## config.mk

```make
export PLATFORM = asap7
export DESIGN_NAME = interboard_tx_sched
export DESIGN_NICKNAME = d
export VERILOG_FILES = /design/src/rtl/interboard_tx_sched.sv
export SDC_FILE = /design/constraint.sdc
export NUM_CORES = 1
export LEC_CHECK = 0
export ABC_AREA = 1
export BUFFER_PORTS_ARGS = -buffer_cell BUFx2_ASAP7_75t_R
export CORE_MARGIN = 2
export CORE_UTILIZATION = 60
export CORNER = BC
export DETAILED_ROUTE_END_ITERATION = 6
export PLACE_DENSITY = 0.82
export SYNTH_ARGS = -nofsm -noshare
export SYNTH_HDL_FRONTEND = slang
export SYNTH_SLANG_ARGS = --single-unit
```

## constraint.sdc

```tcl
# times in ps, capacitances in fF
create_clock -name clk -period 290 [get_ports clk]
set_input_delay 14.5 -clock clk [delete_from_list [all_inputs] [get_ports clk]]
set_output_delay 14.5 -clock clk [all_outputs]
set_load 0.5 [all_outputs]
```

## src/rtl/interboard_tx_sched.sv

```systemverilog
// Transmit scheduler for the interboard link: queues game messages, gives a
// pending interboard reset message strict priority, and retries until acknowledged.
module interboard_tx_sched #(
   parameter int         DEPTH        = 4,
   parameter int         ACK_TIMEOUT  = 1000,
   parameter int         MAX_RETRY    = 3,
   parameter logic [2:0] RST_MSG_TYPE = 3'd7
) (
   input  logic                     clk,
   input  logic                     rst,
   input  logic                     rst_req,
   input  logic                     game_en,
   input  logic [2:0]               game_msg_type,
   input  logic [4:0]               game_number,
   output logic                     game_full,
   output logic [$clog2(DEPTH):0]   fifo_count,
   input  logic                     link_ready,
   input  logic                     link_ack,
   output logic                     tx_valid,
   output logic [2:0]               tx_msg_type,
   output logic [4:0]               tx_number,
   output logic                     busy,
   output logic                     overflow,
   output logic                     link_err
);

   localparam int AW = $clog2(DEPTH);
   localparam int CW = AW + 1;
   localparam int TW = $clog2(ACK_TIMEOUT) + 1;
   localparam int RW = $clog2(MAX_RETRY + 1) + 1;

   typedef enum logic [1:0] {IDLE, SEND, WAIT_ACK} state_t;

   state_t          state_q, state_d;
   logic [AW-1:0]   wr_ptr_q, wr_ptr_d;
   logic [AW-1:0]   rd_ptr_q, rd_ptr_d;
   logic [CW-1:0]   count_q, count_d;
   logic            rst_pend_q, rst_pend_d;
   logic            src_rst_q, src_rst_d;
   logic [RW-1:0]   retry_q, retry_d;
   logic [TW-1:0]   timer_q, timer_d;
   logic            tx_valid_q, tx_valid_d;
   logic [2:0]      tx_type_q, tx_type_d;
   logic [4:0]      tx_num_q, tx_num_d;
   logic            overflow_q, overflow_d;
   logic            link_err_q, link_err_d;
   logic [7:0]      mem_q [DEPTH];

   logic            full;
   logic            push_ok;
   logic            pop;
   logic            done;

   // Full is judged on pre-edge occupancy, so a push is dropped even when a pop lands in the same cycle.
   assign full    = (count_q == CW'(DEPTH));
   assign push_ok = game_en && !full;

   always_ff @(posedge clk) begin
      if (push_ok) mem_q[wr_ptr_q] <= {game_msg_type, game_number};
   end

   always_comb begin
      state_d    = state_q;
      wr_ptr_d   = wr_ptr_q;
      rd_ptr_d   = rd_ptr_q;
      rst_pend_d = rst_pend_q;
      src_rst_d  = src_rst_q;
      retry_d    = retry_q;
      timer_d    = timer_q;
      tx_valid_d = tx_valid_q;
      tx_type_d  = tx_type_q;
      tx_num_d   = tx_num_q;
      overflow_d = overflow_q;
      link_err_d = link_err_q;
      pop        = 1'b0;
      done       = 1'b0;

      if (game_en && full) overflow_d = 1'b1;

      case (state_q)
         IDLE: begin
            if (rst_pend_q) begin
               tx_type_d  = RST_MSG_TYPE;
               tx_num_d   = 5'd0;
               src_rst_d  = 1'b1;
               retry_d    = '0;
               tx_valid_d = 1'b1;
               state_d    = SEND;
            end else if (count_q != '0) begin
               tx_type_d  = mem_q[rd_ptr_q][7:5];
               tx_num_d   = mem_q[rd_ptr_q][4:0];
               src_rst_d  = 1'b0;
               retry_d    = '0;
               tx_valid_d = 1'b1;
               state_d    = SEND;
            end
         end
         SEND: begin
            if (link_ready) begin
               tx_valid_d = 1'b0;
               timer_d    = '0;
               state_d    = WAIT_ACK;
            end
         end
         WAIT_ACK: begin
            timer_d = timer_q + 1'b1;
            // An ack arriving on the timeout cycle still counts as delivered.
            if (link_ack) begin
               done = 1'b1;
            end else if (timer_q == TW'(ACK_TIMEOUT - 1)) begin
               if (retry_q < RW'(MAX_RETRY)) begin
                  retry_d    = retry_q + 1'b1;
                  tx_valid_d = 1'b1;
                  state_d    = SEND;
               end else begin
                  done       = 1'b1;
                  link_err_d = 1'b1;
               end
            end
            if (done) begin
               state_d = IDLE;
               if (src_rst_q) rst_pend_d = 1'b0;
               else           pop        = 1'b1;
            end
         end
         default: state_d = IDLE;
      endcase

      if (rst_req) rst_pend_d = 1'b1;
      if (push_ok) wr_ptr_d = wr_ptr_q + 1'b1;
      if (pop)     rd_ptr_d = rd_ptr_q + 1'b1;
      count_d = count_q + CW'(push_ok) - CW'(pop);
   end

   always_ff @(posedge clk or posedge rst) begin
      if (rst) begin
         state_q    <= IDLE;
         wr_ptr_q   <= '0;
         rd_ptr_q   <= '0;
         count_q    <= '0;
         rst_pend_q <= 1'b0;
         src_rst_q  <= 1'b0;
         retry_q    <= '0;
         timer_q    <= '0;
         tx_valid_q <= 1'b0;
         tx_type_q  <= '0;
         tx_num_q   <= '0;
         overflow_q <= 1'b0;
         link_err_q <= 1'b0;
      end else begin
         state_q    <= state_d;
         wr_ptr_q   <= wr_ptr_d;
         rd_ptr_q   <= rd_ptr_d;
         count_q    <= count_d;
         rst_pend_q <= rst_pend_d;
         src_rst_q  <= src_rst_d;
         retry_q    <= retry_d;
         timer_q    <= timer_d;
         tx_valid_q <= tx_valid_d;
         tx_type_q  <= tx_type_d;
         tx_num_q   <= tx_num_d;
         overflow_q <= overflow_d;
         link_err_q <= link_err_d;
      end
   end

   assign game_full   = full;
   assign fifo_count  = count_q;
   assign tx_valid    = tx_valid_q;
   assign tx_msg_type = tx_type_q;
   assign tx_number   = tx_num_q;
   assign busy        = (state_q != IDLE) || (count_q != '0) || rst_pend_q;
   assign overflow    = overflow_q;
   assign link_err    = link_err_q;

endmodule
```

## asap7_excerpts/config.mk

```make
# Excerpt of asap7/config.mk
# The design's config.mk overrides what is set with ?=.
export DONT_USE_CELLS          = *x1p*_ASAP7* *xp*_ASAP7*
export DONT_USE_CELLS          += SDF* ICG*
export MIN_ROUTING_LAYER       ?= M2
export MIN_CLK_ROUTING_LAYER   ?= M4
export MAX_ROUTING_LAYER       ?= M7
```

## asap7_excerpts/tech.lef

```lef
# Excerpt of asap7/lef/asap7_tech_1x_201209.lef
LAYER M2
  TYPE ROUTING ;
  DIRECTION HORIZONTAL ;
  WIDTH 0.018 ;
  PITCH 0.045 0.036 ;
END M2
LAYER M3
  TYPE ROUTING ;
  DIRECTION VERTICAL ;
  PITCH 0.036 ;
  WIDTH 0.018 ;
END M3
LAYER M4
  TYPE ROUTING ;
  DIRECTION HORIZONTAL ;
  PITCH 0.048 ;
  WIDTH 0.024 ;
END M4
LAYER M5
  TYPE ROUTING ;
  DIRECTION VERTICAL ;
  PITCH 0.048 ;
  WIDTH 0.024 ;
END M5
LAYER M6
  TYPE ROUTING ;
  DIRECTION HORIZONTAL ;
  PITCH 0.064 ;
  WIDTH 0.032 ;
END M6
LAYER M7
  TYPE ROUTING ;
  DIRECTION VERTICAL ;
  PITCH 0.064 ;
  WIDTH 0.032 ;
  TYPE ROUTING ;
  DIRECTION VERTICAL ;
END M7
# Excerpt of asap7/lef/asap7sc7p5t_28_R_1x_220121a.lef
SITE asap7sc7p5t
  CLASS CORE ;
  SIZE 0.054 BY 0.270 ;
END asap7sc7p5t
```

## asap7_excerpts/setRC.tcl

```tcl
# Excerpt of asap7/setRC.tcl
# kohm/um and fF/um, for estimates until the routed wires are extracted.
set_layer_rc -layer M2 -resistance 4.62311E-02 -capacitance 1.84542E-01
set_layer_rc -layer M3 -resistance 3.63251E-02 -capacitance 1.53955E-01
set_layer_rc -layer M4 -resistance 2.03083E-02 -capacitance 1.89434E-01
set_layer_rc -layer M5 -resistance 1.93005E-02 -capacitance 1.71593E-01
set_layer_rc -layer M6 -resistance 1.18619E-02 -capacitance 1.76146E-01
set_layer_rc -layer M7 -resistance 1.25311E-02 -capacitance 1.47030E-01
set_wire_rc -signal -resistance 3.23151E-02 -capacitance 1.73323E-01
set_wire_rc -clock -resistance 5.13971E-02 -capacitance 1.44549E-01
```

## asap7_excerpts/cells.lib

```liberty
/* Parts of the Liberty data used for synthesis and timing (excerpt, values as in the source). It
   holds, for a selection of cell families, the type with the most total area after synthesis (run
   1). It also covers part of the worst setup path after layout (run 1). Some of that path's arcs
   have their delay table, in full. All files have the units and conditions of the first. Other
   cells, attributes and tables are omitted. */
/* asap7/lib/NLDM/asap7sc7p5t_AO_RVT_FF_nldm_211120.lib.gz */
library (asap7sc7p5t_AO_RVT_FF_nldm_211120) {
  delay_model : table_lookup;
  capacitive_load_unit (1,ff);
  leakage_power_unit : "1pW";
  time_unit : "1ps";
  voltage_unit : "1V";
  input_threshold_pct_fall : 50;
  input_threshold_pct_rise : 50;
  nom_temperature : 0;
  nom_voltage : 0.77;
  output_threshold_pct_fall : 50;
  output_threshold_pct_rise : 50;
  slew_lower_threshold_pct_fall : 10;
  slew_lower_threshold_pct_rise : 10;
  slew_upper_threshold_pct_fall : 90;
  slew_upper_threshold_pct_rise : 90;
  operating_conditions (PVT_0P77V_0C) {
    process : 1;
    temperature : 0;
    voltage : 0.77;
  }
  cell (AO21x1_ASAP7_75t_R) {
    area : 0.08748;
    leakage_power () {
      value : 82.0151;
    }
    pin (Y) {
      direction : output;
      function : "(A1 * A2) + (B)";
      max_capacitance : 46.08;
    }
    pin (A1) {
      direction : input;
      capacitance : 0.620008;
      rise_capacitance : 0.620008;
      fall_capacitance : 0.611597;
    }
    pin (A2) {
      direction : input;
      capacitance : 0.634173;
      rise_capacitance : 0.634173;
      fall_capacitance : 0.634001;
    }
    pin (B) {
      direction : input;
      capacitance : 0.634463;
      rise_capacitance : 0.626818;
      fall_capacitance : 0.634463;
    }
  }
}
/* asap7/lib/NLDM/asap7sc7p5t_INVBUF_RVT_FF_nldm_220122.lib.gz */
library (asap7sc7p5t_INVBUF_RVT_FF_nldm_211120) {
  cell (INVx1_ASAP7_75t_R) {
    area : 0.04374;
    leakage_power () {
      value : 32.6162;
    }
    pin (Y) {
      direction : output;
      function : "!A";
      max_capacitance : 46.08;
    }
    pin (A) {
      direction : input;
      capacitance : 0.683716;
      rise_capacitance : 0.683678;
      fall_capacitance : 0.683716;
    }
  }
}
/* asap7/lib/NLDM/asap7sc7p5t_OA_RVT_FF_nldm_211120.lib.gz */
library (asap7sc7p5t_OA_RVT_FF_nldm_211120) {
  lu_table_template (delay_template_7x7_x1) {
    variable_1 : input_net_transition;
    variable_2 : total_output_net_capacitance;
  }
  cell (OA21x2_ASAP7_75t_R) {
    area : 0.10206;
    pin (Y) {
      direction : output;
      function : "(A1 * B) + (A2 * B)";
      max_capacitance : 92.16;
      timing () {
        related_pin : "A1";
        timing_sense : positive_unate;
        timing_type : combinational;
        cell_fall (delay_template_7x7_x1) {
          index_1 ("5, 10, 20, 40, 80, 160, 320");
          index_2 ("1.44, 2.88, 5.76, 11.52, 23.04, 46.08, 92.16");
          values ( \
            "16.9888, 19.4744, 23.5925, 30.8285, 44.4644, 71.2803, 124.764", \
            "18.0556, 20.5361, 24.6566, 31.9028, 45.534, 72.3642, 125.871", \
            "20.2547, 22.7275, 26.8179, 34.0033, 47.6281, 74.5127, 127.923", \
            "23.7309, 26.284, 30.5035, 37.8566, 51.5199, 78.3427, 131.831", \
            "29.0106, 31.7012, 36.047, 43.5237, 57.2979, 84.1206, 137.581", \
            "36.7434, 39.6477, 44.2654, 51.9074, 65.7758, 92.7177, 146.326", \
            "48.0763, 51.3305, 56.2412, 64.256, 78.4745, 105.434, 158.912" \
          );
        }
      }
    }
    pin (A1) {
      direction : input;
      capacitance : 0.618357;
      rise_capacitance : 0.61012;
      fall_capacitance : 0.618357;
    }
    pin (A2) {
      direction : input;
      capacitance : 0.64849;
      rise_capacitance : 0.64849;
      fall_capacitance : 0.648421;
    }
    pin (B) {
      direction : input;
      capacitance : 0.636321;
      rise_capacitance : 0.636321;
      fall_capacitance : 0.629252;
    }
  }
}
/* asap7/lib/NLDM/asap7sc7p5t_SIMPLE_RVT_FF_nldm_211120.lib.gz */
library (asap7sc7p5t_SIMPLE_RVT_FF_nldm_250407) {
  lu_table_template (delay_template_7x7) {
    variable_1 : input_net_transition;
    variable_2 : total_output_net_capacitance;
  }
  cell (NAND2x1_ASAP7_75t_R) {
    area : 0.08748;
    pin (Y) {
      direction : output;
      function : "(!A) + (!B)";
      max_capacitance : 46.08;
      timing () {
        related_pin : "B";
        timing_sense : negative_unate;
        timing_type : combinational;
        cell_rise (delay_template_7x7) {
          index_1 ("5, 10, 20, 40, 80, 160, 320");
          index_2 ("0.72, 1.44, 2.88, 5.76, 11.52, 23.04, 46.08");
          values ( \
            "6.22961, 8.31209, 12.2772, 19.9626, 35.14, 65.3641, 125.764", \
            "7.80387, 9.91639, 13.8902, 21.6295, 36.8554, 67.1283, 127.512", \
            "10.0462, 12.84, 17.2648, 25.0184, 40.2995, 70.6058, 131.058", \
            "13.3297, 16.99, 22.7989, 31.8865, 47.2529, 77.6117, 138.115", \
            "18.2496, 23.0692, 30.6842, 42.7136, 61.0688, 91.7357, 152.261", \
            "25.8527, 32.0535, 42.1948, 58.0262, 82.2779, 119.461, 180.477", \
            "38.1517, 46.3585, 59.5284, 80.5217, 112.785, 161.697, 236.168" \
          );
        }
      }
    }
    pin (A) {
      direction : input;
      capacitance : 1.07898;
      rise_capacitance : 1.07898;
      fall_capacitance : 1.04531;
    }
    pin (B) {
      direction : input;
      capacitance : 1.08055;
      rise_capacitance : 1.07894;
      fall_capacitance : 1.08055;
    }
  }
  cell (NOR2x1_ASAP7_75t_R) {
    area : 0.08748;
    cell_leakage_power : 45.8729;
    leakage_power () {
      value : 45.8729;
    }
    pin (Y) {
      direction : output;
      function : "(!A * !B)";
      max_capacitance : 46.08;
    }
    pin (A) {
      direction : input;
      capacitance : 1.08944;
      rise_capacitance : 1.05275;
      fall_capacitance : 1.08944;
    }
    pin (B) {
      direction : input;
      capacitance : 1.10419;
      rise_capacitance : 1.10419;
      fall_capacitance : 1.10223;
    }
  }
  cell (NOR3x1_ASAP7_75t_R) {
    area : 0.16038;
    pin (Y) {
      direction : output;
      function : "(!A * !B * !C)";
      max_capacitance : 46.08;
      timing () {
        related_pin : "A";
        timing_sense : negative_unate;
        timing_type : combinational;
        cell_fall (delay_template_7x7) {
          index_1 ("5, 10, 20, 40, 80, 160, 320");
          index_2 ("0.72, 1.44, 2.88, 5.76, 11.52, 23.04, 46.08");
          values ( \
            "6.64539, 8.54189, 12.102, 18.9359, 32.3683, 59.0519, 112.396", \
            "8.08031, 9.97993, 13.5747, 20.4699, 33.9674, 60.7125, 114.046", \
            "9.96783, 12.4951, 16.6124, 23.555, 37.1067, 63.9115, 117.284", \
            "12.5634, 15.8204, 21.1635, 29.624, 43.4832, 70.3211, 123.754", \
            "16.1523, 20.3551, 27.2455, 38.3558, 55.5617, 83.2563, 136.694", \
            "21.3003, 26.7882, 35.8164, 50.3136, 72.8311, 107.379, 162.692", \
            "28.6652, 35.8635, 47.7499, 66.5105, 96.0419, 141.553, 210.982" \
          );
        }
      }
    }
    pin (A) {
      direction : input;
      capacitance : 1.43523;
      rise_capacitance : 1.43523;
      fall_capacitance : 1.43052;
    }
    pin (B) {
      direction : input;
      capacitance : 1.39649;
      rise_capacitance : 1.34722;
      fall_capacitance : 1.39649;
    }
    pin (C) {
      direction : input;
      capacitance : 1.3572;
      rise_capacitance : 1.30257;
      fall_capacitance : 1.3572;
    }
  }
}
/* asap7/lib/NLDM/asap7sc7p5t_SEQ_RVT_FF_nldm_220123.lib */
library (asap7sc7p5t_SEQ_RVT_FF_nldm_220123) {
  cell (DFFASRHQNx1_ASAP7_75t_R) {
    area : 0.37908;
    leakage_power () {
      value : 190.671;
    }
    pin (QN) {
      direction : output;
      function : "IQN";
      max_capacitance : 46.08;
    }
    pin (CLK) {
      direction : input;
      capacitance : 0.503152;
      rise_capacitance : 0.503152;
      fall_capacitance : 0.502958;
    }
    pin (D) {
      direction : input;
      capacitance : 0.623429;
      rise_capacitance : 0.623429;
      fall_capacitance : 0.620511;
    }
    pin (RESETN) {
      direction : input;
      capacitance : 0.802909;
      rise_capacitance : 0.802909;
      fall_capacitance : 0.800303;
    }
    pin (SETN) {
      direction : input;
      capacitance : 1.16446;
      rise_capacitance : 1.16211;
      fall_capacitance : 1.16446;
    }
    ff (IQN,IQNN) {
      clear : "!SETN";
      clocked_on : "CLK";
      next_state : "!D";
      preset : "!RESETN";
    }
  }
}
```

## After elaboration in Yosys (flattened, before gate mapping)

Memories as Yosys holds them, arrays and structs flattened.
Index checks and enable logic that the tools add are counted.

- Register bits after elaboration: 36
- Bits in writable memories: 32
- Input port bits: 14
- Output and inout bits: 16
- Logic and storage cells: 99
- Memories kept: 1

Memories:

| memory | words | bits a word | read ports | clocked after Yosys merged registers in | write ports | RTL line | text |
|---|---|---|---|---|---|---|---|
| mem_q | 4 | 8 | 1 | 0 | 1 | 47 | `logic [7:0] mem_q [DEPTH];` |

- Add/sub/neg operators: 6
- Order comparisons: 1
- Equality and inequality tests: 12
- Mux-type cells: 42
- Bitwise gates (word level): 2
- Reduce and logical (&&, ||, !) cells: 22

Operators with widths:

| cell | number |
|---|---|
| one-hot mux 11 bit (2 select lines) | 1 |
| two-way mux 1 bit | 21 |
| two-way mux 3 bit | 7 |
| two-way mux 2 bit | 7 |
| nonzero test 2 bit | 7 |
| inequality test 3 bit (second input constant) | 4 |
| adder 11 x 1 -> 11 bit (second input constant) | 1 |
| equality test 11 x 10 -> 1 bit (second input constant) | 1 |
| two-way mux 11 bit | 1 |
| two-way mux 5 bit | 2 |
| AND reduction 5 bit | 2 |
| inequality test 2 bit (second input constant) | 4 |
| one-hot mux 2 bit (3 select lines) | 1 |
| one-hot mux 3 bit (2 select lines) | 1 |
| AND reduction 6 bit | 1 |
| nonzero test 3 bit | 2 |
| adder 2 x 1 -> 2 bit (second input constant) | 2 |
| AND reduction 2 bit | 2 |
| AND reduction 4 bit | 1 |
| adder 3 x 1 -> 3 bit | 1 |
| adder 3 x 1 -> 3 bit (second input constant) | 1 |
| equality test 3 bit (second input constant) | 1 |
| < comparator 3 x 2 -> 1 bit (second input constant) | 1 |
| one-hot mux 1 bit (3 select lines) | 1 |
| other kinds (9) | 12 |

## Longest topological paths before layout

Gate-level depths: netlist (run 1).

- Word-level depth: 8
- Mapped depth: 9
- Gate-level depth less buffers: 9

## Worst setup path after synthesis (run 1)

OpenSTA, ideal clock, no wires.

- Path type: register -> register
- Start point: register timer_q[0]
- End point: register count_q[2] (netlist: fifo_count[2])
- Library setup time: 14.7 ps
- Arrival: 204.9 ps
- Data required time: 275.3 ps
- Slack: 70.4 ps
- Stages on the path, launching flop included: 10
- Buffers on the path: 1
- Period minus slack after synthesis: 219.6 ps
- Cell sequence: DFFASRHQNx1 -> BUFx2 -> NOR2x1 -> NAND2x1 -> NOR3x1 -> AOI21x1 -> NOR3x1 -> OA21x2 -> FAx1 -> XOR2x2

- Longest elaborated chain between the ends: 7

RTL lines:

| item | RTL line | text |
|---|---|---|
| start: declaration | 41 | `logic [TW-1:0] timer_q, timer_d;` |
| start signal: assignment | 158 | `timer_q <= timer_d;` |
| equality test 11 x 10 -> 1 bit | 110 | `end else if (timer_q == TW'(ACK_TIMEOUT - 1)) begin` |
| two-way mux 1 bit | 110 |  |
| two-way mux 1 bit | 108 | `if (link_ack) begin` |
| two-way mux 1 bit | 80 | `case (state_q)` |
| two-way mux 1 bit | 120 | `if (done) begin` |
| two-way mux 1 bit | 80 |  |
| subtractor 3 x 1 -> 3 bit | 132 | `count_d = count_q + CW'(push_ok) - CW'(pop);` |
| net count_d[2] | 37 | `logic [CW-1:0] count_q, count_d;` |
| end signal: assignment | 154 | `count_q <= count_d;` |
| end: declaration | 37 |  |

The timed path passes the listed nets, and every way through them passes these cells. The select of a mux whose other input is x is not followed.
A chain may end at the register's enable or synchronous reset.

## Final worst setup path (run 1)

Same ends and word-level chain as after synthesis.

## Use of the excerpt's cells after synthesis (run 1)

Instances and area:

| cell type | number | area of all instances (um^2) |
|---|---|---|
| DFFASRHQNx1 | 36 | 13.647 |
| AO21x1 | 69 | 6.036 |
| NOR2x1 | 47 | 4.112 |
| INVx1 | 82 | 3.587 |
| NAND2x1 | 24 | 2.100 |
| OA21x2 | 5 | 0.510 |
| NOR3x1 | 3 | 0.481 |
| other types (23) | 113 | 18.779 |
| total | 379 | 49.251 |

## Slew, load and delay along the final worst setup path (run 1)

Extracted parasitics: loads include the wires, and delays are computed at the effective capacitance, not at the whole load.

- Path type: register -> register
- Clock arrival at the launching flip-flop: 43.9 ps

Arc by arc:

| cell type | arc | edges | wire delay to the input (ps) | input slew (ps) | fanout | load (fF) | cell delay (ps) | output arrival (ps) |
|---|---|---|---|---|---|---|---|---|
| DFFASRHQNx1 | CLK to QN | rise to rise | 0.0 | 22.0 | 5 | 5.59 | 59.8 | 103.7 |
| NOR2x1 | A to Y | rise to fall | 0.4 | 43.9 | 2 | 2.00 | 19.3 | 123.4 |
| NAND2x1 | B to Y | fall to rise | 0.2 | 21.9 | 4 | 4.26 | 21.5 | 145.1 |
| NOR3x1 | B to Y | rise to fall | 0.1 | 31.7 | 2 | 1.82 | 18.1 | 163.3 |
| AOI21x1 | A2 to Y | fall to rise | 0.1 | 19.6 | 3 | 4.12 | 19.6 | 183.0 |
| NOR3x1 | A to Y | rise to fall | 0.7 | 30.5 | 2 | 1.78 | 15.3 | 199.0 |
| OA21x2 | A1 to Y | fall to fall | 0.1 | 18.7 | 1 | 1.74 | 20.5 | 219.5 |
| FAx1 | CI to CON | fall to rise | 0.1 | 9.1 | 1 | 1.16 | 17.0 | 236.6 |
| XOR2x2 | B to Y | rise to rise | 0.1 | 33.2 | 1 | 0.79 | 30.1 | 266.8 |

- Arrival: 266.9 ps
- Data required time: 323.5 ps
- Slack: 56.6 ps

==> results_dict.tcl, run 1 <==
set metrics [dict create \
    status "complete, no violations" \
    core_area_um2 77.4 \
    dp.final_hpwl_um 601 \
    tns_ps 0 \
    fmax_mhz 4280 \
    post-route-period-util 0.805 \
    synthTopCellsByArea "DFFASRHQNx1 (28%), DFFHQNx1 (19%), AO21x1 (12%)" \
    synth_area_um2 49.3 \
    antenna_cells 0 \
    dr.pass1.iters 2 \
    die_h_um 13.1 \
    grtUsageTotal 0.0636 \
    grt_pass1_wl_um 1420 \
    critPathMaxFanout 5 \
    synth_top_area_cell "DFFASRHQNx1" \
    grt_util_m4 0.0178 \
    drc 0 \
    die_w_um 13.1 \
    power_mw 1.55 \
    root_buffer "BUFx2" \
    yosys-top-cells-count "INVx1 (82), AO21x1 (69), NOR2x1 (47), DFFASRHQNx1 (36), DFFHQNx1 (32)" \
    cts_tree "built" \
    cts_made_buffers 9 \
    overflow 0 \
    power_density_mw_per_mm2 27400 \
    max-slew-margin-rel 0.739 \
    synth.most_common_cell "INVx1" \
    num_rows 32 \
    drv_slew 0 \
    rsz0062_at_grt "false" \
    place_area_um2 54.1 \
    clock_sinks 68 \
    synth_cell_type_count 30 \
    clock_skew_ps 4.42 \
    htreeDepth 3 \
    tightest_slew_ps 83.6 \
    insertion_delay_ps 46 \
    setup_ws_ps 56.6 \
    post_drt_wl_per_cell_um 1.59 \
    critical_path_required_ps 323 \
    ios 30 \
    endpoint_kind "register" \
    drive_gt1_frac 0.183 \
    clk_pin_slew_worst_paths_ps 25 \
    layout.nets 470 \
    drv_cap 0 \
    synth_flop_cell "DFFASRHQNx1" \
    setup_violations 0 \
    portBuffers 29 \
    start_kind "register" \
    final_area_um2 56.4 \
    initial_utilization 0.636 \
    synth-seq-cells 68 \
    p_leak_nw 28.1 \
    synth_top_area_frac 0.277 \
    holdWs_ps 2.65 \
    min_period_ps 233 \
    hold_path.class "input port to async pin" \
    via_per_inst 6.28 \
    async_flop_share 0.529 \
    area_growth_pct 14.6 \
    ys_seq_area_frac 0.467 \
    synth_cells 379 \
    dp_slack_ps 59.5 \
    post-cts-setup-buffers 0 \
    grt_start_max_net_pins 37 \
    critPathArrivalTime_ps 267 \
    use_m2 0.132 \
    hold_viol 0 \
    wl_um 833 \
    grt_pass1_vias 3185 \
    cts_max_path_buffers 2 \
    peakVddDrop_mv 7.16 \
    drtIter0Drc 74 \
    grt_use_m3 0.134 \
    top_usage_layer "M3" \
    crit_type "register to register" \
    gp_congestion 0.556 \
    syn_area_per_cell_um2 0.130 \
    ys_warn_count 1 \
    ant_nets 0 \
    vias 3290 \
    die-area_um2 171 \
]
## power by group
group | total [mW] | leakage, nW | switching [mW] | internal [mW]
sequential | 0.638 | 9.03 | 0.0945 | 0.544
clock | 0.262 | 1.38 | 0.122 | 0.139
combinational | 0.649 | 17.6 | 0.346 | 0.304
total | 1.55 | 28.1 | 0.562 | 0.987
## placed cells by master (no fill, tap or decap)
cell / instances
AOI22x1: 4
BUFx4f: 2
XOR2x2: 6
NAND3x1: 4
TIEHIx1: 36
AO32x1: 9
OAI21x1: 11
NOR2x1: 47
BUFx3: 4
NOR3x1: 3
NAND2x2: 4
DFFASRHQNx1: 36
FAx1: 1
AO21x1: 69
BUFx12: 1
DFFHQNx1: 32
OA21x2: 5
NAND2x1: 24
OR4x1: 1
AND4x1: 1
AO22x1: 1
NOR2x2: 1
INVx2: 1
AO21x2: 4
AOI21x1: 6
AND3x1: 9
AND2x2: 3
AND2x4: 2
BUFx2: 49
INVx3: 1
BUFx24: 1
INVx1: 82
## repair_timing
action,CTS,global route
endpoints found under the setup margin,0,0
endpoints found under the hold margin,39,1
hold buffers,7,1
resized for setup,0,0
## through the flow
stage,instances,util
floorplan,414,-
CTS,523,0.728
global placement,500,0.698
global route,524,0.729
detailed placement,500,0.698
finish,524,0.729
## worst max-delay path: stages, from the launching register on
cell	delay, ps
DFFASRHQNx1	60
NOR2x1	19
NAND2x1	21
NOR3x1	18
AOI21x1	20
NOR3x1	15
OA21x2	20
FAx1	17
XOR2x2	30
## cells by family after synthesis
kind of cell	after synthesis	synth area share
simple gates	99	0.195
other cells	1	0.000888
fa+ha+maj	1	0.00414
compound gates	109	0.217
buf+inv	95	0.0965
flops	68	0.467
xor+xnor	6	0.0195
## routing by layer
layer / wire length, um / vias to the layer above
M5: 26 / 0
M7: 0 / -
M3: 423 / 177
M2: 303 / 1775
M6: 0 / 0
M1: - / 1310
M4: 80 / 28
## area by class of cell
type	instances	area, um^2
Sequential cell	68	23.0
Inverter	84	3.72
Timing Repair Buffer	41	3.05
Clock buffer	16	1.78
Fill cell	441	21.0
Tie cell	36	1.57
Multi-Input combinational cell	215	21.5
Tap cell	64	1.87
## state kept, by name, summed over array words and instances (netlist names)
signal       cells
mem_q           32
timer_q         11
tx_number        5
fifo_count       3
retry_q          3
tx_msg_type      3
rd_ptr_q         2
state_q          2
wr_ptr_q         2
link_err         1
overflow         1
rst_pend_q       1
src_rst_q        1
tx_valid         1
## path summary, 6_finish.rpt
check                                             from                       end  slack (ps)  depth (start not counted)
worst max-delay path            timer_q[0]$_DFFE_PP0P_   fifo_count[2]$_DFF_PP0_          57                          8
worst min-delay path                               rst  tx_number[4]$_DFFE_PP0P_           3                          4
worst max register to register  timer_q[0]$_DFFE_PP0P_   fifo_count[2]$_DFF_PP0_          57                          8
worst min register to register  rst_pend_q$_DFFE_PP0P_    rst_pend_q$_DFFE_PP0P_          39                          1
max in group asynchronous                          rst      link_err$_DFFE_PP0P_         263                          4
min in group clk                        game_number[3]     mem_q[1][3]$_DFFE_PP_           3                          4
(Power assumes the default switching activity.)
==> run 2, diff against run 1 <==
- CORE_UTILIZATION: 60 -> 54
- PLACE_DENSITY: 0.82 -> 0.78
- clock period: 290 -> 200 ps (I/O delays scaled with it)
==> results_dict.tcl, run 2 (synthesized netlist as in run 1, its figures left out) <==
set metrics [dict create \
    htreeDepth 3 \
    switching_power_mw 0.868 \
    post_drt_wl_per_cell_um 1.55 \
    dr.pass1.iters 3 \
    min_path_cells 6 \
    cts_made_buffers 9 \
    setup_violations 2 \
    overflow 0 \
    root_buffer "BUFx2" \
    clk_pin_slew_worst_paths_ps 29 \
    cts_tree "built" \
    clockPowerShare 0.127 \
    layout.cells.most_common "INVx1" \
    die_w_um 13.6 \
    cts_max_path_buffers 2 \
    antenna_cells 0 \
    final_area_um2 60.1 \
    vias 3476 \
    rsz0062_at_grt "true" \
    drc 0 \
    peakVddDrop_mv 12.2 \
    final_cells 572 \
    insertion_delay_ps 47 \
    crit_path_max_incr_delay_ps 54 \
    area_growth_pct 22.1 \
    critPathArrivalTime_ps 244 \
    place_area_um2 56.6 \
    failed_checks "setup timing" \
    p_leak_nw 32.2 \
    fmax_mhz 4780 \
    clock_sinks 68 \
    combPwrFrac 0.477 \
    tightest_slew_ps 85.3 \
    power_mw 2.26 \
    wl_m3_um 425 \
    placed_cells 530 \
    critPathMaxFanout 4 \
    internal-power_mw 1.39 \
    drive_gt1_frac 0.264 \
    status "finished, violations left" \
    power_density_mw_per_mm2 37600 \
    critical_path_required_ps 235 \
    tns_ps -17.4 \
    reg2reg_depth 8 \
    initial_utilization 0.568 \
    seq_power_share 0.396 \
    max-slew-margin-rel 0.733 \
    largest_reg_flops 32 \
    grt_pass1_vias 3206 \
    critPathMostFrequentCell "NOR3x1" \
    clock_skew_ps 5.00 \
    drv_slew 0 \
    mostFrequentLayoutCells "INVx1 (81), AO21x1 (69), BUFx2 (58), NOR2x1 (44)" \
    hold_viol 0 \
    die_h_um 13.6 \
    hold_path.class "input port to register" \
    ff2ff_setup_slack_ps -9 \
    drtIter0Drc 95 \
    start_kind "register" \
    dp.final_hpwl_um 636 \
    r2r_start "timer_q[3]$_DFFE_PP0P_" \
    cp_cell_sequence "AND2x2 > NAND2x1 > NOR3x1 > AOI21x1 > NOR3x1 > OA21x2 > FAx1 > XOR2x2" \
    crit_type "register to register" \
    sw_frac_of_total 0.384 \
    post-route-period-util 1.05 \
    utilization 0.693 \
    hold_start "rst_req" \
    critPathLaunch "timer_q[3]$_DFFE_PP0P_" \
    endpoint_kind "register" \
    wl_m2_um 339 \
    min_period_ps 209 \
    core_area_um2 86.8 \
    grtUsageTotal 0.0596 \
    grt_pass1_wl_um 1440 \
    wl_m4_um 90 \
    cp_slowest_cell "DFFASRHQNx1" \
    gp_congestion 0.535 \
    die-area_um2 184 \
    top_register "mem_q" \
    via_per_inst 6.08 \
    num_rows 34 \
    ios 30 \
    portBuffers 29 \
    drv_cap 0 \
    ant_nets 0 \
    setup_ws_ps -9.06 \
    layout.nets 514 \
    grt_start_max_net_pins 37 \
    wl_um 886 \
]
==> run 2: changes by cell type in the layout (fill, tap and decap cells not counted), moves of 3 or more <==
cell,before,now
BUFx2,49,58
NOR2x1,47,44
BUFx3,4,34
INVx3,1,5
NOR2x2,1,4
BUFx6f,0,3
==> run 2: critical path, delay by kind of cell, from the launching register on <==
family                     cells  cell delay [ps]
DFF                            1               54
xor gates and xnor gates       1               28
adders and majority gates      1               17
AOI/OAI and AO/OA              2               36
and+or+nand+nor                4               60
==> run 2: power by group through the flow <==
| stage | sequential, mW | combinational, mW | clock [mW] |
|---|---|---|---|
| after floorplan | 0.918 | 0.860 | 0 |
| after global placement | 0.912 | 1.02 | 0 |
| after detailed placement | 0.915 | 1.04 | 0 |
| after CTS | 0.897 | 1.05 | 0.287 |
| after global routing | 0.906 | 1.13 | 0.302 |
| final | 0.896 | 1.08 | 0.287 |
==> run 2: area by class of cell <==
type,count,area (um^2)
fillers,471,26.6
flip-flops and latches,68,23.0
multi-input cells,215,21.7
repair buffers,85,6.91
inverters,84,3.73
well taps,68,1.98
tie cells,36,1.57
clock buffers,10,0.729
clock inverters,6,0.496
==> run 2: layer usage <==
| layer | vias to the layer above | share of wire | track usage |
|---|---|---|---|
| M7 | - | 0 | 0 |
| M6 | 0 | 0 | 0 |
| M5 | 0 | 0.035 | 0.0208 |
| M4 | 35 | 0.10 | 0.0164 |
| M3 | 189 | 0.48 | 0.117 |
| M2 | 1854 | 0.38 | 0.137 |
| M1 | 1398 | - | - |
==> run 2: path summary, 6_finish.rpt <==
| path | endpoint |
|---|---|
| worst min-delay path | rst_pend_q$_DFFE_PP0P_ |
| min in group asynchronous | timer_q[8]$_DFFE_PP0P_ |
| worst max register to register | fifo_count[2]$_DFF_PP0_ |
| max in group asynchronous | timer_q[2]$_DFFE_PP0P_ |
| worst min register to register | tx_valid$_DFFE_PP0P_ |
| worst max-delay path | fifo_count[2]$_DFF_PP0_ |
==> run 2: repair_timing <==
item,in CTS,in global routing
setup buffers,1,6
endpoints found under the hold margin,71,0
pin swaps,2,5
hold buffers,19,0
resized for setup,0,3
setup endpoints to repair,2,15
==> run 2: stage by stage <==
stage / setup slack, ps / hold WS (ps)
6_report: -9.06 / 4.45
4_1_cts: -8.29 / 4.14
3_5_place_dp: -2.42 / 22.3
5_1_grt: -15.4 / 2.77
2_1_floorplan: -9.23 / 9.21
3_3_place_gp: -0.813 / 21.9
==> run 3, diff against run 2 <==
- PLACE_DENSITY: 0.78 -> 0.85
==> results_dict.tcl, run 3 (synthesized netlist as in run 1, its figures left out) <==
set metrics [dict create \
    p_leak_nw 32.4 \
    hold_path.class "input port to register" \
    drtIter0Drc 67 \
    power_density_mw_per_mm2 39800 \
    setup_ws_ps -11.7 \
    tightest_slew_ps 84.5 \
    utilization 0.697 \
    min_path_cells 4 \
    gp_congestion 0.567 \
    dp.final_hpwl_um 631 \
    peakVddDrop_mv 10.8 \
    min_period_ps 212 \
    reg2reg_depth 9 \
    hold_start "link_ready" \
    critPathMaxFanout 3 \
    die_h_um 13.6 \
    wl_um 890 \
    cts_max_path_buffers 2 \
    critPathArrivalTime_ps 245 \
    layout.cells.most_common "INVx1" \
    r2r_start "timer_q[6]$_DFFE_PP0P_" \
    ant_nets 0 \
    ios 30 \
    via_per_inst 6.02 \
    num_rows 34 \
    hold_viol 0 \
    die-area_um2 184 \
    fmax_mhz 4720 \
    hold_end "state_q[1]$_DFFE_PP0P_" \
    grt_start_max_net_pins 37 \
    holdWs_ps 4.36 \
    dr.pass1.iters 3 \
    largest_reg_flops 32 \
    cts_tree "built" \
    crit_type "register to register" \
    insertion_delay_ps 48 \
    portBuffers 29 \
    start_kind "register" \
    tns_ps -21.8 \
    grt_pass1_wl_um 1480 \
    ff2ff_setup_slack_ps -12 \
    clock_sinks 68 \
    endpoint_kind "register" \
    layout.nets 511 \
    clk_pin_slew_worst_paths_ps 27 \
    critical_path_required_ps 234 \
    drc 0 \
    crit_path_max_incr_delay_ps 48 \
    status "finished, violations left" \
    antenna_cells 0 \
    power_mw 2.41 \
    htreeDepth 3 \
    die_w_um 13.6 \
    setup_violations 2 \
    area_growth_pct 22.8 \
    final_cells 569 \
    overflow 0 \
    grtUsageTotal 0.0614 \
    drv_slew 0 \
    root_buffer "BUFx2" \
    drive_gt1_frac 0.257 \
    cts_made_buffers 9 \
    vias 3427 \
    rsz0062_at_grt "true" \
    reg2reg_to "fifo_count[2]$_DFF_PP0_" \
    initial_utilization 0.568 \
    crit_buf_inv 1 \
    failed_checks "setup timing" \
    mostFrequentLayoutCells "INVx1 (81), AO21x1 (69), BUFx2 (58), NOR2x1 (45)" \
    cp_cell_sequence "NOR2x1 > NAND2x1 > INVx1 > NAND3x1 > OAI21x1 > AOI21x1 > OA21x2 > FAx1 > XOR2x2" \
    top_register "mem_q" \
    cp_slowest_cell "DFFASRHQNx1" \
    clock_skew_ps 4.47 \
    fillers 405 \
    placed_cells 530 \
    drv_cap 0 \
    post_drt_wl_per_cell_um 1.56 \
    post-route-period-util 1.06 \
    max-slew-margin-rel 0.736 \
    crit_family "compound AO/OA/AOI/OAI gates" \
    core_area_um2 86.8 \
    grt_pass1_vias 3271 \
]
run 3: cell count changes in the layout (fill, tap and decap cells not counted), sizes merged:
cell	change
INV	-3
run 3: timing repair:
item / 4_1_cts / 5_1_grt
setup endpoints to repair: 2 / 8
cloned: 0 / 0
setup buffers: 1 / 3
endpoints found under the hold margin: 74 / 0
pin swaps: 3 / 2
hold buffers: 19 / 0
resized for setup: 0 / 2
run 3: worst max path at each step:
stage                              endpoint                     from  slack [ps]  cells past startpoint
floorplan           fifo_count[2]$_DFF_PP0_   timer_q[6]$_DFFE_PP0P_          -9                      9
global placement    fifo_count[2]$_DFF_PP0_  timer_q[10]$_DFFE_PP0P_           2                      9
detailed placement  fifo_count[2]$_DFF_PP0_  timer_q[10]$_DFFE_PP0P_          -2                      9
CTS                 fifo_count[2]$_DFF_PP0_   timer_q[8]$_DFFE_PP0P_          -9                      9
global route        fifo_count[2]$_DFF_PP0_   timer_q[6]$_DFFE_PP0P_         -17                      9
finish              fifo_count[2]$_DFF_PP0_   timer_q[6]$_DFFE_PP0P_         -12                      9
run 3: worst min-delay path, cell delays in order:
cell and delay [ps]:
BUFx2 11, BUFx2 13, AND3x1 17, AO21x1 15
run 3: through the flow:
stage | cell area, um^2 | setup WS [ps]
after floorplan | 50.9 | -9.23
after global placement | 56.6 | 1.94
after detailed placement | 56.6 | -2.28
after CTS | 60.2 | -8.78
after global routing | 60.5 | -17.4
final | 60.5 | -11.7
run 3: area by class of cell:
class	count	area (um^2)	share of cell area
Inverter	84	3.73	0.0617
Sequential cell	68	23.0	0.380
Tie cell	36	1.57	0.0260
Multi-Input combinational cell	215	21.7	0.358
Tap cell	68	1.98	0.0328
Clock inverter	3	0.262	0.00434
Clock buffer	13	1.84	0.0304
Timing Repair Buffer	82	6.47	0.107
run 3: power breakdown:
group	internal [mW]	switching, mW	leakage [nW]
sequential	0.789	0.109	9.03
clock	0.243	0.198	1.77
combinational	0.507	0.561	21.6
run 3: routing by layer:
| layer | share of wire | routed length, um | vias up | track usage |
|---|---|---|---|---|
| M4 | 0.11 | 96 | 29 | 0.0205 |
| M7 | 0 | 0 | - | 0 |
| M5 | 0.027 | 24 | 0 | 0.0192 |
| M2 | 0.38 | 335 | 1824 | 0.138 |
| M6 | 0 | 0 | 0 | 0 |
| M1 | - | - | 1392 | - |
| M3 | 0.49 | 433 | 182 | 0.121 |
